==> src/rtl/renkon_conv_window3.sv <==
// renkon_conv_window3: 3x3 sliding-window producer for the convolution tree.
// Accepts a raster-order pixel stream, keeps two line buffers and a 3x3 shift
// window, and emits one registered window per valid (unpadded) position.
// Optional feature macro: RENKON_CONV_WINDOW_LAST_EN adds out_last, which
// marks the final window of a frame.
//
// state | meaning
// IDLE  | waiting for a start with legal sizes
// RUN   | accepting pixels, emitting windows
// DRAIN | all pixels taken, waiting for the final window handshake
module renkon_conv_window3 #(
  parameter int DWIDTH = 16,
  parameter int MAXW   = 32,
  parameter int CWIDTH = $clog2(MAXW + 1)
) (
  input  logic                     clk,
  input  logic                     rst,
  input  logic                     start,
  input  logic [CWIDTH-1:0]        img_w,
  input  logic [CWIDTH-1:0]        img_h,
  input  logic                     in_valid,
  output logic                     in_ready,
  input  logic signed [DWIDTH-1:0] pixel_in,
  output logic                     out_valid,
  input  logic                     out_ready,
  output logic signed [DWIDTH-1:0] window [9],
  output logic                     busy,
`ifdef RENKON_CONV_WINDOW_LAST_EN
  output logic                     out_last,
`endif
  output logic                     done
);

  localparam int AW = (MAXW > 1) ? $clog2(MAXW) : 1;

  typedef enum logic [1:0] {S_IDLE, S_RUN, S_DRAIN} state_t;

  state_t                     state_q, state_d;
  logic [CWIDTH-1:0]          w_q, h_q, col_q, row_q;
  logic signed [DWIDTH-1:0]   lb0_q [MAXW];
  logic signed [DWIDTH-1:0]   lb1_q [MAXW];
  logic signed [DWIDTH-1:0]   sh_q  [9];
  logic signed [DWIDTH-1:0]   sh_d  [9];
  logic signed [DWIDTH-1:0]   win_q [9];
  logic                       out_valid_q, done_q, done_d;
  logic                       sizes_ok, accept, col_last, row_last, produce, win_hs;
  logic [AW-1:0]              lb_addr;
`ifdef RENKON_CONV_WINDOW_LAST_EN
  logic                       last_q;
`endif

  assign lb_addr  = col_q[AW-1:0];
  assign sizes_ok = (img_w >= CWIDTH'(3)) && (img_w <= CWIDTH'(MAXW)) && (img_h >= CWIDTH'(3));
  assign col_last = (col_q == w_q - CWIDTH'(1));
  assign row_last = (row_q == h_q - CWIDTH'(1));
  assign win_hs   = out_valid_q && out_ready;
  assign accept   = in_valid && in_ready;
  assign produce  = accept && (row_q >= CWIDTH'(2)) && (col_q >= CWIDTH'(2));

  // Next-state and handshake control.
  always_comb begin
    state_d  = state_q;
    in_ready = 1'b0;
    done_d   = 1'b0;
    case (state_q)
      S_IDLE: begin
        if (start && sizes_ok) state_d = S_RUN;
      end
      S_RUN: begin
        in_ready = !out_valid_q || out_ready;
        if (in_valid && in_ready && col_last && row_last) state_d = S_DRAIN;
      end
      S_DRAIN: begin
        if (win_hs) begin
          done_d  = 1'b1;
          state_d = S_IDLE;
        end
      end
      default: state_d = S_IDLE;
    endcase
  end

  // State register.
  always_ff @(posedge clk) begin
    if (rst) state_q <= S_IDLE;
    else     state_q <= state_d;
  end

  // Size latches, raster counters, output valid and done pulse.
  always_ff @(posedge clk) begin
    if (rst) begin
      w_q         <= '0;
      h_q         <= '0;
      col_q       <= '0;
      row_q       <= '0;
      out_valid_q <= 1'b0;
      done_q      <= 1'b0;
    end else begin
      done_q <= done_d;
      if (state_q == S_IDLE && start && sizes_ok) begin
        w_q   <= img_w;
        h_q   <= img_h;
        col_q <= '0;
        row_q <= '0;
      end else if (accept) begin
        if (col_last) begin
          col_q <= '0;
          row_q <= row_q + CWIDTH'(1);
        end else begin
          col_q <= col_q + CWIDTH'(1);
        end
      end
      if (produce)     out_valid_q <= 1'b1;
      else if (win_hs) out_valid_q <= 1'b0;
    end
  end

  // Shifted window: columns move left, new right column from the line buffers.
  always_comb begin
    for (int r = 0; r < 3; r++) begin
      sh_d[3*r]   = sh_q[3*r+1];
      sh_d[3*r+1] = sh_q[3*r+2];
    end
    sh_d[2] = lb1_q[lb_addr];
    sh_d[5] = lb0_q[lb_addr];
    sh_d[8] = pixel_in;
  end

  // Shift window and output window registers; output only loads on a real window.
  always_ff @(posedge clk) begin
    if (rst) begin
      for (int i = 0; i < 9; i++) begin
        sh_q[i]  <= '0;
        win_q[i] <= '0;
      end
    end else begin
      if (accept)  sh_q  <= sh_d;
      if (produce) win_q <= sh_d;
    end
  end

  // Line buffers are never cleared; rows 0 and 1 always refill before use.
  always_ff @(posedge clk) begin
    if (accept) begin
      lb1_q[lb_addr] <= lb0_q[lb_addr];
      lb0_q[lb_addr] <= pixel_in;
    end
  end

`ifdef RENKON_CONV_WINDOW_LAST_EN
  // Last-window flag travels with the window it belongs to.
  always_ff @(posedge clk) begin
    if (rst)          last_q <= 1'b0;
    else if (produce) last_q <= col_last && row_last;
  end

  assign out_last = last_q;
`endif

  assign window    = win_q;
  assign out_valid = out_valid_q;
  assign busy      = (state_q != S_IDLE);
  assign done      = done_q;

endmodule

==> config.mk <==
export PLATFORM = ihp-sg13g2
export DESIGN_NAME = renkon_conv_window3
export DESIGN_NICKNAME = d
export VERILOG_FILES = /design/src/rtl/renkon_conv_window3.sv
export SDC_FILE = /design/constraint.sdc
export NUM_CORES = 1
export LEC_CHECK = 0
export BUFFER_PORTS_ARGS = -buffer_cell sg13g2_buf_4
export CORE_ASPECT_RATIO = 0.9
export CORE_MARGIN = 20
export CORE_UTILIZATION = 28
export CTS_CLUSTER_DIAMETER = 30
export DETAILED_ROUTE_END_ITERATION = 16
export PLACE_DENSITY = 0.48
export SYNTH_ARGS = -nofsm -noshare
export SYNTH_HDL_FRONTEND = slang
export SYNTH_SLANG_ARGS = --single-unit
==> constraint.sdc <==
create_clock -name clk -period 1.2 [get_ports clk]
set_input_delay 0.12 -clock clk [delete_from_list [all_inputs] [get_ports clk]]
set_output_delay 0.12 -clock clk [all_outputs]
set_load 0.05 [all_outputs]
; ---- After elaboration in Yosys (flattened, before gate mapping)
; Memories as Yosys holds them, arrays and structs flattened. A register that Yosys moved wholly into a read port is not among the register bits.
; Index checks and enable logic that the tools add are counted.
[totals]
register_bits = 268
ram_bits = 1024
memories = 2
[memory_table]
columns = name, words, width, rd, rd_clocked_by_memory_dff, write_ports, line_no
row1 = lb0_q, 32, 16, 1, 1, 1, 40  ; logic signed [DWIDTH-1:0] lb0_q [MAXW];
row2 = lb1_q, 32, 16, 1, 1, 1, 41  ; logic signed [DWIDTH-1:0] lb1_q [MAXW];
[classes]
n_addsub = 4
order_cmp = 5
n_eq_ne = 7
muxes = 15
bitwise = 1
reduce_logical = 21
[ops]
columns = cell, n
row1 = $ge 6x2->1 const B, 4
row2 = $mux 5, 4
row3 = $add 6x1->6 const B, 2
row4 = $eq 6x6->1, 2
row5 = $logic_and 1x1->1, 12
row6 = $sub 6x1->6 const B, 2
row7 = $le 6x6->1 const B, 1
row8 = $mux 1, 6
row9 = $mux 2, 3
row10 = $mux 6, 1
row11 = $ne 2x2->1 const B, 3
row12 = $pmux 2 s3, 1
row13 = $reduce_bool 2->1, 2
row14 = $reduce_or 2->1, 2
row15 = $reduce_and 3->1, 1
row16 = $eq 2x1->1 const B, 1
row17 = $eq 2x2->1 const B, 1
row18 = $logic_not 2->1, 1
row19 = $reduce_and 2->1, 1
row20 = $logic_not 1->1, 1
row21 = $logic_or 1x1->1, 1
row22 = $not 1->1, 1

; ---- Logic depth before layout (Yosys ltp)
; Gate-level depths: netlist (run 1).
[logic_depth]
ltp_word = 7
ltp_mapped = 12

; ---- Worst setup path after synthesis (run 1)
; Ideal clock, no wire load.
[synth_path]
path_type = reg2reg
from = reg out_valid_q (netlist: out_valid)
to = mem lb0_q[27][11]
arrival_time_ps = 1399
t_required_ps = 1082
setup_slack_ps = -317
stages_incl_launch_ff = 12
period_less_slack_ps = 1517
path_cell_list = dfrbpq_1 > nand2b_1 > buf_8 > and4_1 > buf_8 > and4_1 > buf_2 > nand2_1 > buf_2 > buf_8 > buf_4 > mux2_1
[synth_between]
elab_chain_len = 6
[synth_lines]
columns = item, line_no
row1 = "start, declared", 45  ; logic out_valid_q, done_q, done_d;
row2 = "start signal, assigned", 96  ; out_valid_q <= 1'b0;
row3 = "start signal, assigned", 113  ; if (produce) out_valid_q <= 1'b1;
row4 = "start signal, assigned", 114  ; else if (win_hs) out_valid_q <= 1'b0;
row5 = $logic_not 1->1, 70  ; in_ready = !out_valid_q || out_ready;
row6 = $logic_or 1x1->1, 70
row7 = $mux 1, 65  ; case (state_q)
row8 = $logic_and 1x1->1, 57  ; assign accept = in_valid && in_ready;
row9 = $mux 1, 144  ; if (accept) begin
row10 = $mux 1 (not written as such), 146  ; lb0_q[lb_addr] <= pixel_in;
row11 = "end, declared", 40
; No other way between the ends.

==> flow_summary.yaml, run 1 <==
cts:
  cts_tree: "built"
  clock_sinks: 1297
  clk_pin_slew_ns: 0.02
  h-tree-depth: 6
  numCtsBuffers: 497
  clock_path_buffers: 4
  ctsRootBufferMaster: "buf_16"
  clk_latency_ns: 0.47
power_and_ir_drop:
  power_density_mw_per_mm2: 957
  vdd_drop_max_uv: 49700
  p_leak_nw: 15700
place:
  place.gp.congestion: 0.488
  placed_cell_area_mm2: 0.133
  place_hpwl_um: 200000
  io_buffers: 180
outcome:
  status: "complete, but fails checks"
  violations: "max-fanout violations, negative setup slack"
yosys:
  synth.avg_cell_area_um2: 21.2
  synth_cells: 5226
  yosysSeqAreaShare: 0.575
  yosys.area.top_type: "dfrbpq_1"
  ys.flop_type: "dfrbpq_1"
  yosys_warnings: 1
  synth_area_mm2: 0.111
  synth_cell_types: 39
  synth.area.top_cells: "dfrbpq_1 (57%), mux2_1 (12%), nand2_1 (6.8%)"
  synth_top_area_frac: 0.575
  ys_ff_latch: 1297
cells_and_area:
  layout_commonest_cell: "tiehi"
  syn_to_final_growth_pct: 49.9
  final_nets: 8260
  final_util: 0.422
  fill_cells: 22900
  final_cell_mix: "tiehi (1297), dfrbpq_1 (1293), nand2_1 (949)"
  final_cell_area_mm2: 0.166
  drive_gt1_frac: 0.218
  n_antenna_cell: 0
timing:
  fin_crit_ns: 1.78
  setup_ws_ns: -0.579
  final-max-slew-violation-count: 0
  final.setup.tns_ns: -389.74
  skew_ns: 0.0199
  finalCritPeriodShare: 1.48
  tightest_slew_ns: 0.403
  holdWs_ns: 0.135
  setup_viol: 1279
  relSlewSlack: 0.839
  drv_fanout: 1
  finalHoldViolations: 0
  rsz0062_at_grt: "true"
  fmax_mhz: 562
floorplanning:
  io_pins: 181
  rows: 157
  start_util: 0.282
  taps: 0
  die_area_mm2: 0.447
  coreArea_mm2: 0.393
  die_w_um: 702
  dieHeight_um: 636
worst_hold_path:
  hold_depth: 7
  hp-class: "in2reg"
setup_path:
  ff2ff_path_depth: 15
  worstSetupStartpointType: "register"
  crit_fanout: 8
  critical_path_class: "reg2reg"
  cp.arrival_ns: 2.11
  endpoint_kind: "register"
  cp.required_ns: 1.53
global_routing:
  grt_pass1_vias: 48900
  grt_pass1_wl_um: 385000
  grt_start_max_net_pins: 17
  antenna_found_initial: 3
  grtUsageTotal: 0.0749
  gr-total-overflow: 0
routing:
  dr.pass1.iters: 4
  route.metal4.wl_um: 2630
  wl_metal3_um: 126000
  routed-via-count: 45400
  ant_nets: 0
  drt_iter0_markers: 1471
  vias_per_cell: 5.30
  drt_wl_total_um: 264000
  drcViolationCount: 0
  drt-metal2-wl_um: 135000
  wl_per_cell_um: 30.9
job:
  maxCapViolCount: 0
## worst paths after layout
| path | from | endpoint | slack (ns) |
|---|---|---|---|
| worst max-delay path | register | lb1_q[29][9] | -0.58 |
| worst min register to register | window[62] | window[62] | 0.28 |
| worst min-delay path | img_w[4] | state_q[0] | 0.14 |
| worst max register to register | register | lb1_q[29][9] | -0.58 |
## sequential cells by signal, indices dropped and copies added (netlist names), 6 cells and up, named ones only
signal / flops
lb0_q: 512
window: 144
sh_d: 96
h_q: 6
w_q: 6
row_q: 6
col_q: 6
lb1_q: 512
## logic make-up after synthesis
group                     count (synthesis)  synth area share
xor gates and xnor gates                 16           0.00210
DFF                                    1297             0.575
other                                     1         0.0000656
buffers and inverters                   568            0.0684
AOI/OAI and AO/OA                       873            0.0720
and+or+nand+nor                        1587             0.112
muxes                                   884             0.170
## per-stage QoR
step | instances | setup WS, ns | total power, mW
after floorplan | 6522 | -0.173 | 64.0
after global placement | 7601 | -1.50 | 66.5
after detailed placement | 7604 | -1.47 | 66.5
after CTS | 8535 | -0.633 | 158
after global routing | 8561 | -0.710 | 162
final | 8561 | -0.579 | 159
## layout make-up
class	count	area [um2]	area share
Clock buffer	585	25300	0.153
Clock inverter	248	1590	0.00959
Inverter	8	61.7	0.000372
Multi-Input combinational cell	3360	40600	0.245
Sequential cell	1297	63500	0.383
Tie cell	1297	9410	0.0568
Timing Repair Buffer	1766	25300	0.152
## worst max-delay path, cell delays in order, from the launching register on
cell and delay, ns:
dfrbpq_2 0.19, buf_8 0.08, buf_16 0.08, buf_1 0.09, buf_8 0.08, buf_16 0.06, buf_16 0.07, buf_2 0.08
mux2_1 0.17, nor3_2 0.10, nor4_2 0.07, nor4_2 0.19, buf_8 0.16, buf_16 0.10, buf_1 0.07, o21ai_1 0.06
## Yosys cell counts (all sizes together) (8+ instances only)
library cell	instances
nand2	1045
nor2b	14
mux4	141
a21oi	228
xnor2	11
nor3	29
buf	560
nor4	79
nor2	259
nand3	48
and2	12
or4	15
nand2b	56
mux2	743
inv	8
o21ai	634
dfrbpq	1297
## where the power goes
part / switching (mW) / internal [mW] / total, mW
logic: 3.94 / 4.15 / 8.09
registers: 0.241 / 59.5 / 59.8
clock network: 22.8 / 68.0 / 90.8
## repair_timing
| action | 4_1_cts | 5_1_grt |
|---|---|---|
| pin swaps | 98 | 105 |
| hold buffers | 32 | 0 |
| gates resized for setup | 348 | 125 |
| setup endpoints to repair | 1275 | 1287 |
| setup buffers | 78 | 36 |
| endpoints found under the hold margin | 330 | 0 |
| gates cloned | 0 | 0 |
## layer usage
layer | track usage | share of wire | vias to the layer above
Metal1 | - | - | 24300
Metal2 | 0.169 | 0.51 | 20700
Metal3 | 0.133 | 0.48 | 366
Metal4 | 0.000337 | 0.010 | 13
Metal5 | 0.000255 | 0.0012 | -
No activity file was read; power rests on OpenSTA's default activity.
==> run 2: changes to the inputs <==
--- a/config.mk
+++ b/config.mk
@@ -6,12 +6,14 @@
 export NUM_CORES = 1
 export LEC_CHECK = 0
 export BUFFER_PORTS_ARGS = -buffer_cell sg13g2_buf_4
+export CELL_PAD_IN_SITES_DETAIL_PLACEMENT = 1
+export CELL_PAD_IN_SITES_GLOBAL_PLACEMENT = 1
 export CORE_ASPECT_RATIO = 0.9
 export CORE_MARGIN = 20
 export CORE_UTILIZATION = 28
 export CTS_CLUSTER_DIAMETER = 30
 export DETAILED_ROUTE_END_ITERATION = 16
-export PLACE_DENSITY = 0.48
+export PLACE_DENSITY = 0.54
 export SYNTH_ARGS = -nofsm -noshare
 export SYNTH_HDL_FRONTEND = slang
 export SYNTH_SLANG_ARGS = --single-unit
==> run 2 against run 1 <==
Compared with the run above: the run still ends with max-fanout violations, negative setup slack unresolved; first-iteration DRC count up 8.7%; register-to-register slack worse by 0.096 ns; final cell count up 0.76%; clock power about the same; clock skew up 0.0012 ns; critical endpoint is now window[111].
==> flow_summary.yaml, run 2 (synthesis results as in run 1) <==
global_routing:
  grt_pass1_wl_um: 416000
  gr-total-overflow: 0
  grtUsageTotal: 0.0816
  antenna_found_initial: 3
  grt_pass1_vias: 51100
  grt_start_max_net_pins: 17
place:
  place_hpwl_um: 217000
  place.gp.congestion: 0.495
  io_buffers: 180
  dp_cells: 7634
cts:
  clock_path_buffers: 4
  clk_latency_ns: 0.47
  ctsRootBufferMaster: "buf_16"
  clock_sinks: 1297
  cts_tree: "built"
  numCtsBuffers: 528
  clk_pin_slew_ns: 0.02
  h-tree-depth: 6
setup_path:
  cp.buffers_inverters: 5
  cp.required_ns: 1.54
  worstPathCellList: "buf_8 -> buf_8 -> buf_16 -> buf_1 -> mux4_1 -> nand2b_1 -> nand4_1 -> nand2b_1 -> a221oi_1 -> buf_2 -> a21oi_1"
  cp_slowest_stage_delay_ns: 0.29
  ff2ff_path_depth: 11
  cp.arrival_ns: 2.21
  endpoint_kind: "register"
  critical_path_class: "reg2reg"
  worstSetupStartpointType: "register"
  critPathTopFamily: "buffers and inverters"
  r2r_end: "window[111]"
  rrSetupSlack_ns: -0.68
  crit_slowest_cell: "mux4_1"
  crit_fanout: 6
timing:
  tightest_slew_ns: 0.554
  relSlewSlack: 0.779
  drv_fanout: 1
  final-max-slew-violation-count: 0
  rsz0062_at_grt: "true"
  finalCritPeriodShare: 1.56
  fmax_mhz: 533
  skew_ns: 0.0211
  setup_ws_ns: -0.675
  setup_viol: 1288
  fin_crit_ns: 1.88
  holdWs_ns: 0.224
  finalHoldViolations: 0
cells_and_area:
  ff_latch_area_mm2: 0.0636
  multi_input_area_mm2: 0.0405
  fin_cells: 8626
  layout_commonest_cell: "tiehi"
  fill_cells: 25100
  final_nets: 8342
  syn_to_final_growth_pct: 51.9
  final_cell_mix: "tiehi (1297), dfrbpq_1 (1288), nand2_1 (954)"
  final_util: 0.428
  drive_gt1_frac: 0.220
worst_hold_path:
  hold_depth: 4
  min_to: "w_q[5]"
  hp-start: "img_w[5]"
  hp-class: "in2reg"
floorplanning:
  dieHeight_um: 636
  taps: 0
  start_util: 0.282
  die_w_um: 702
  coreArea_mm2: 0.393
  die_area_mm2: 0.447
  rows: 157
  io_pins: 181
routing:
  dr.pass1.iters: 5
  vias_per_cell: 5.32
  drt_iter0_markers: 1599
  wl_per_cell_um: 33.5
  drt_wl_total_um: 289000
  routed-via-count: 45900
  ant_nets: 0
  drcViolationCount: 0
power_and_ir_drop:
  vdd_drop_max_uv: 25100
  power_density_mw_per_mm2: 956
  p_leak_nw: 15000
outcome:
  status: "complete, but fails checks"
  violations: "max-fanout violations, negative setup slack"
job:
  maxCapViolCount: 0
run 2: stage by stage:
step	power (mW)	area, um2	TNS [ns]	worst slack, ns
after floorplan	64.0	123000	-112.14	-0.173
after global placement	66.7	134000	-586.83	-0.850
after detailed placement	66.7	134000	-607.38	-0.907
after CTS	159	165000	-517.90	-0.698
after global routing	164	168000	-639.18	-0.819
final	161	168000	-433.82	-0.675
run 2: routing by layer:
metal	wire length [um]	GRT usage	vias up
Metal1	-	-	24500
Metal2	148000	0.184	21100
Metal4	2720	0.000437	3
Metal5	8	0	-
Metal3	139000	0.144	314
run 2: tightest hold or removal path: stages:
cell           delay [ns]
dlygate4sd3_1        0.36
buf_4                0.09
nand2_1              0.04
a21oi_1              0.05
run 2: where the power goes:
part	switching, mW	total [mW]	internal, mW
Sequential	0.249	59.8	59.5
Combinational	4.41	9.81	5.40
Clock	23.0	91.0	68.0
Total	27.7	161	133
run 2: worst max-delay path by stage:
| stage | start | end | slack (ns) | cells past startpoint |
|---|---|---|---|---|
| 3_3_place_gp | register | lb1_q[28][12] | -0.85 | 11 |
| 6_report | register | window[111] | -0.68 | 11 |
| 5_1_grt | register | lb1_q[8][1] | -0.82 | 11 |
| 2_1_floorplan | out_valid | lb0_q[27][11] | -0.17 | 11 |
| 3_5_place_dp | register | lb1_q[18][14] | -0.91 | 11 |
| 4_1_cts | register | lb1_q[7][0] | -0.70 | 12 |
run 2: cell type report:
type	count	area share
diodes	1	0.0000324
inverters	8	0.000302
multi-input cells	3360	0.241
tie cells	1297	0.0560
flip-flops and latches	1297	0.378
clock buffers	584	0.151
repair buffers	1817	0.164
clock inverters	262	0.0100
run 2: repair_timing:
| item | in CTS | in global routing |
|---|---|---|
| setup buffers | 85 | 66 |
| gates cloned | 0 | 0 |
| endpoints found under the hold margin | 380 | 0 |
| pin swaps | 111 | 239 |
| endpoints found under the setup margin | 1285 | 1294 |
| hold buffers | 33 | 0 |
| gates resized for setup | 230 | 314 |
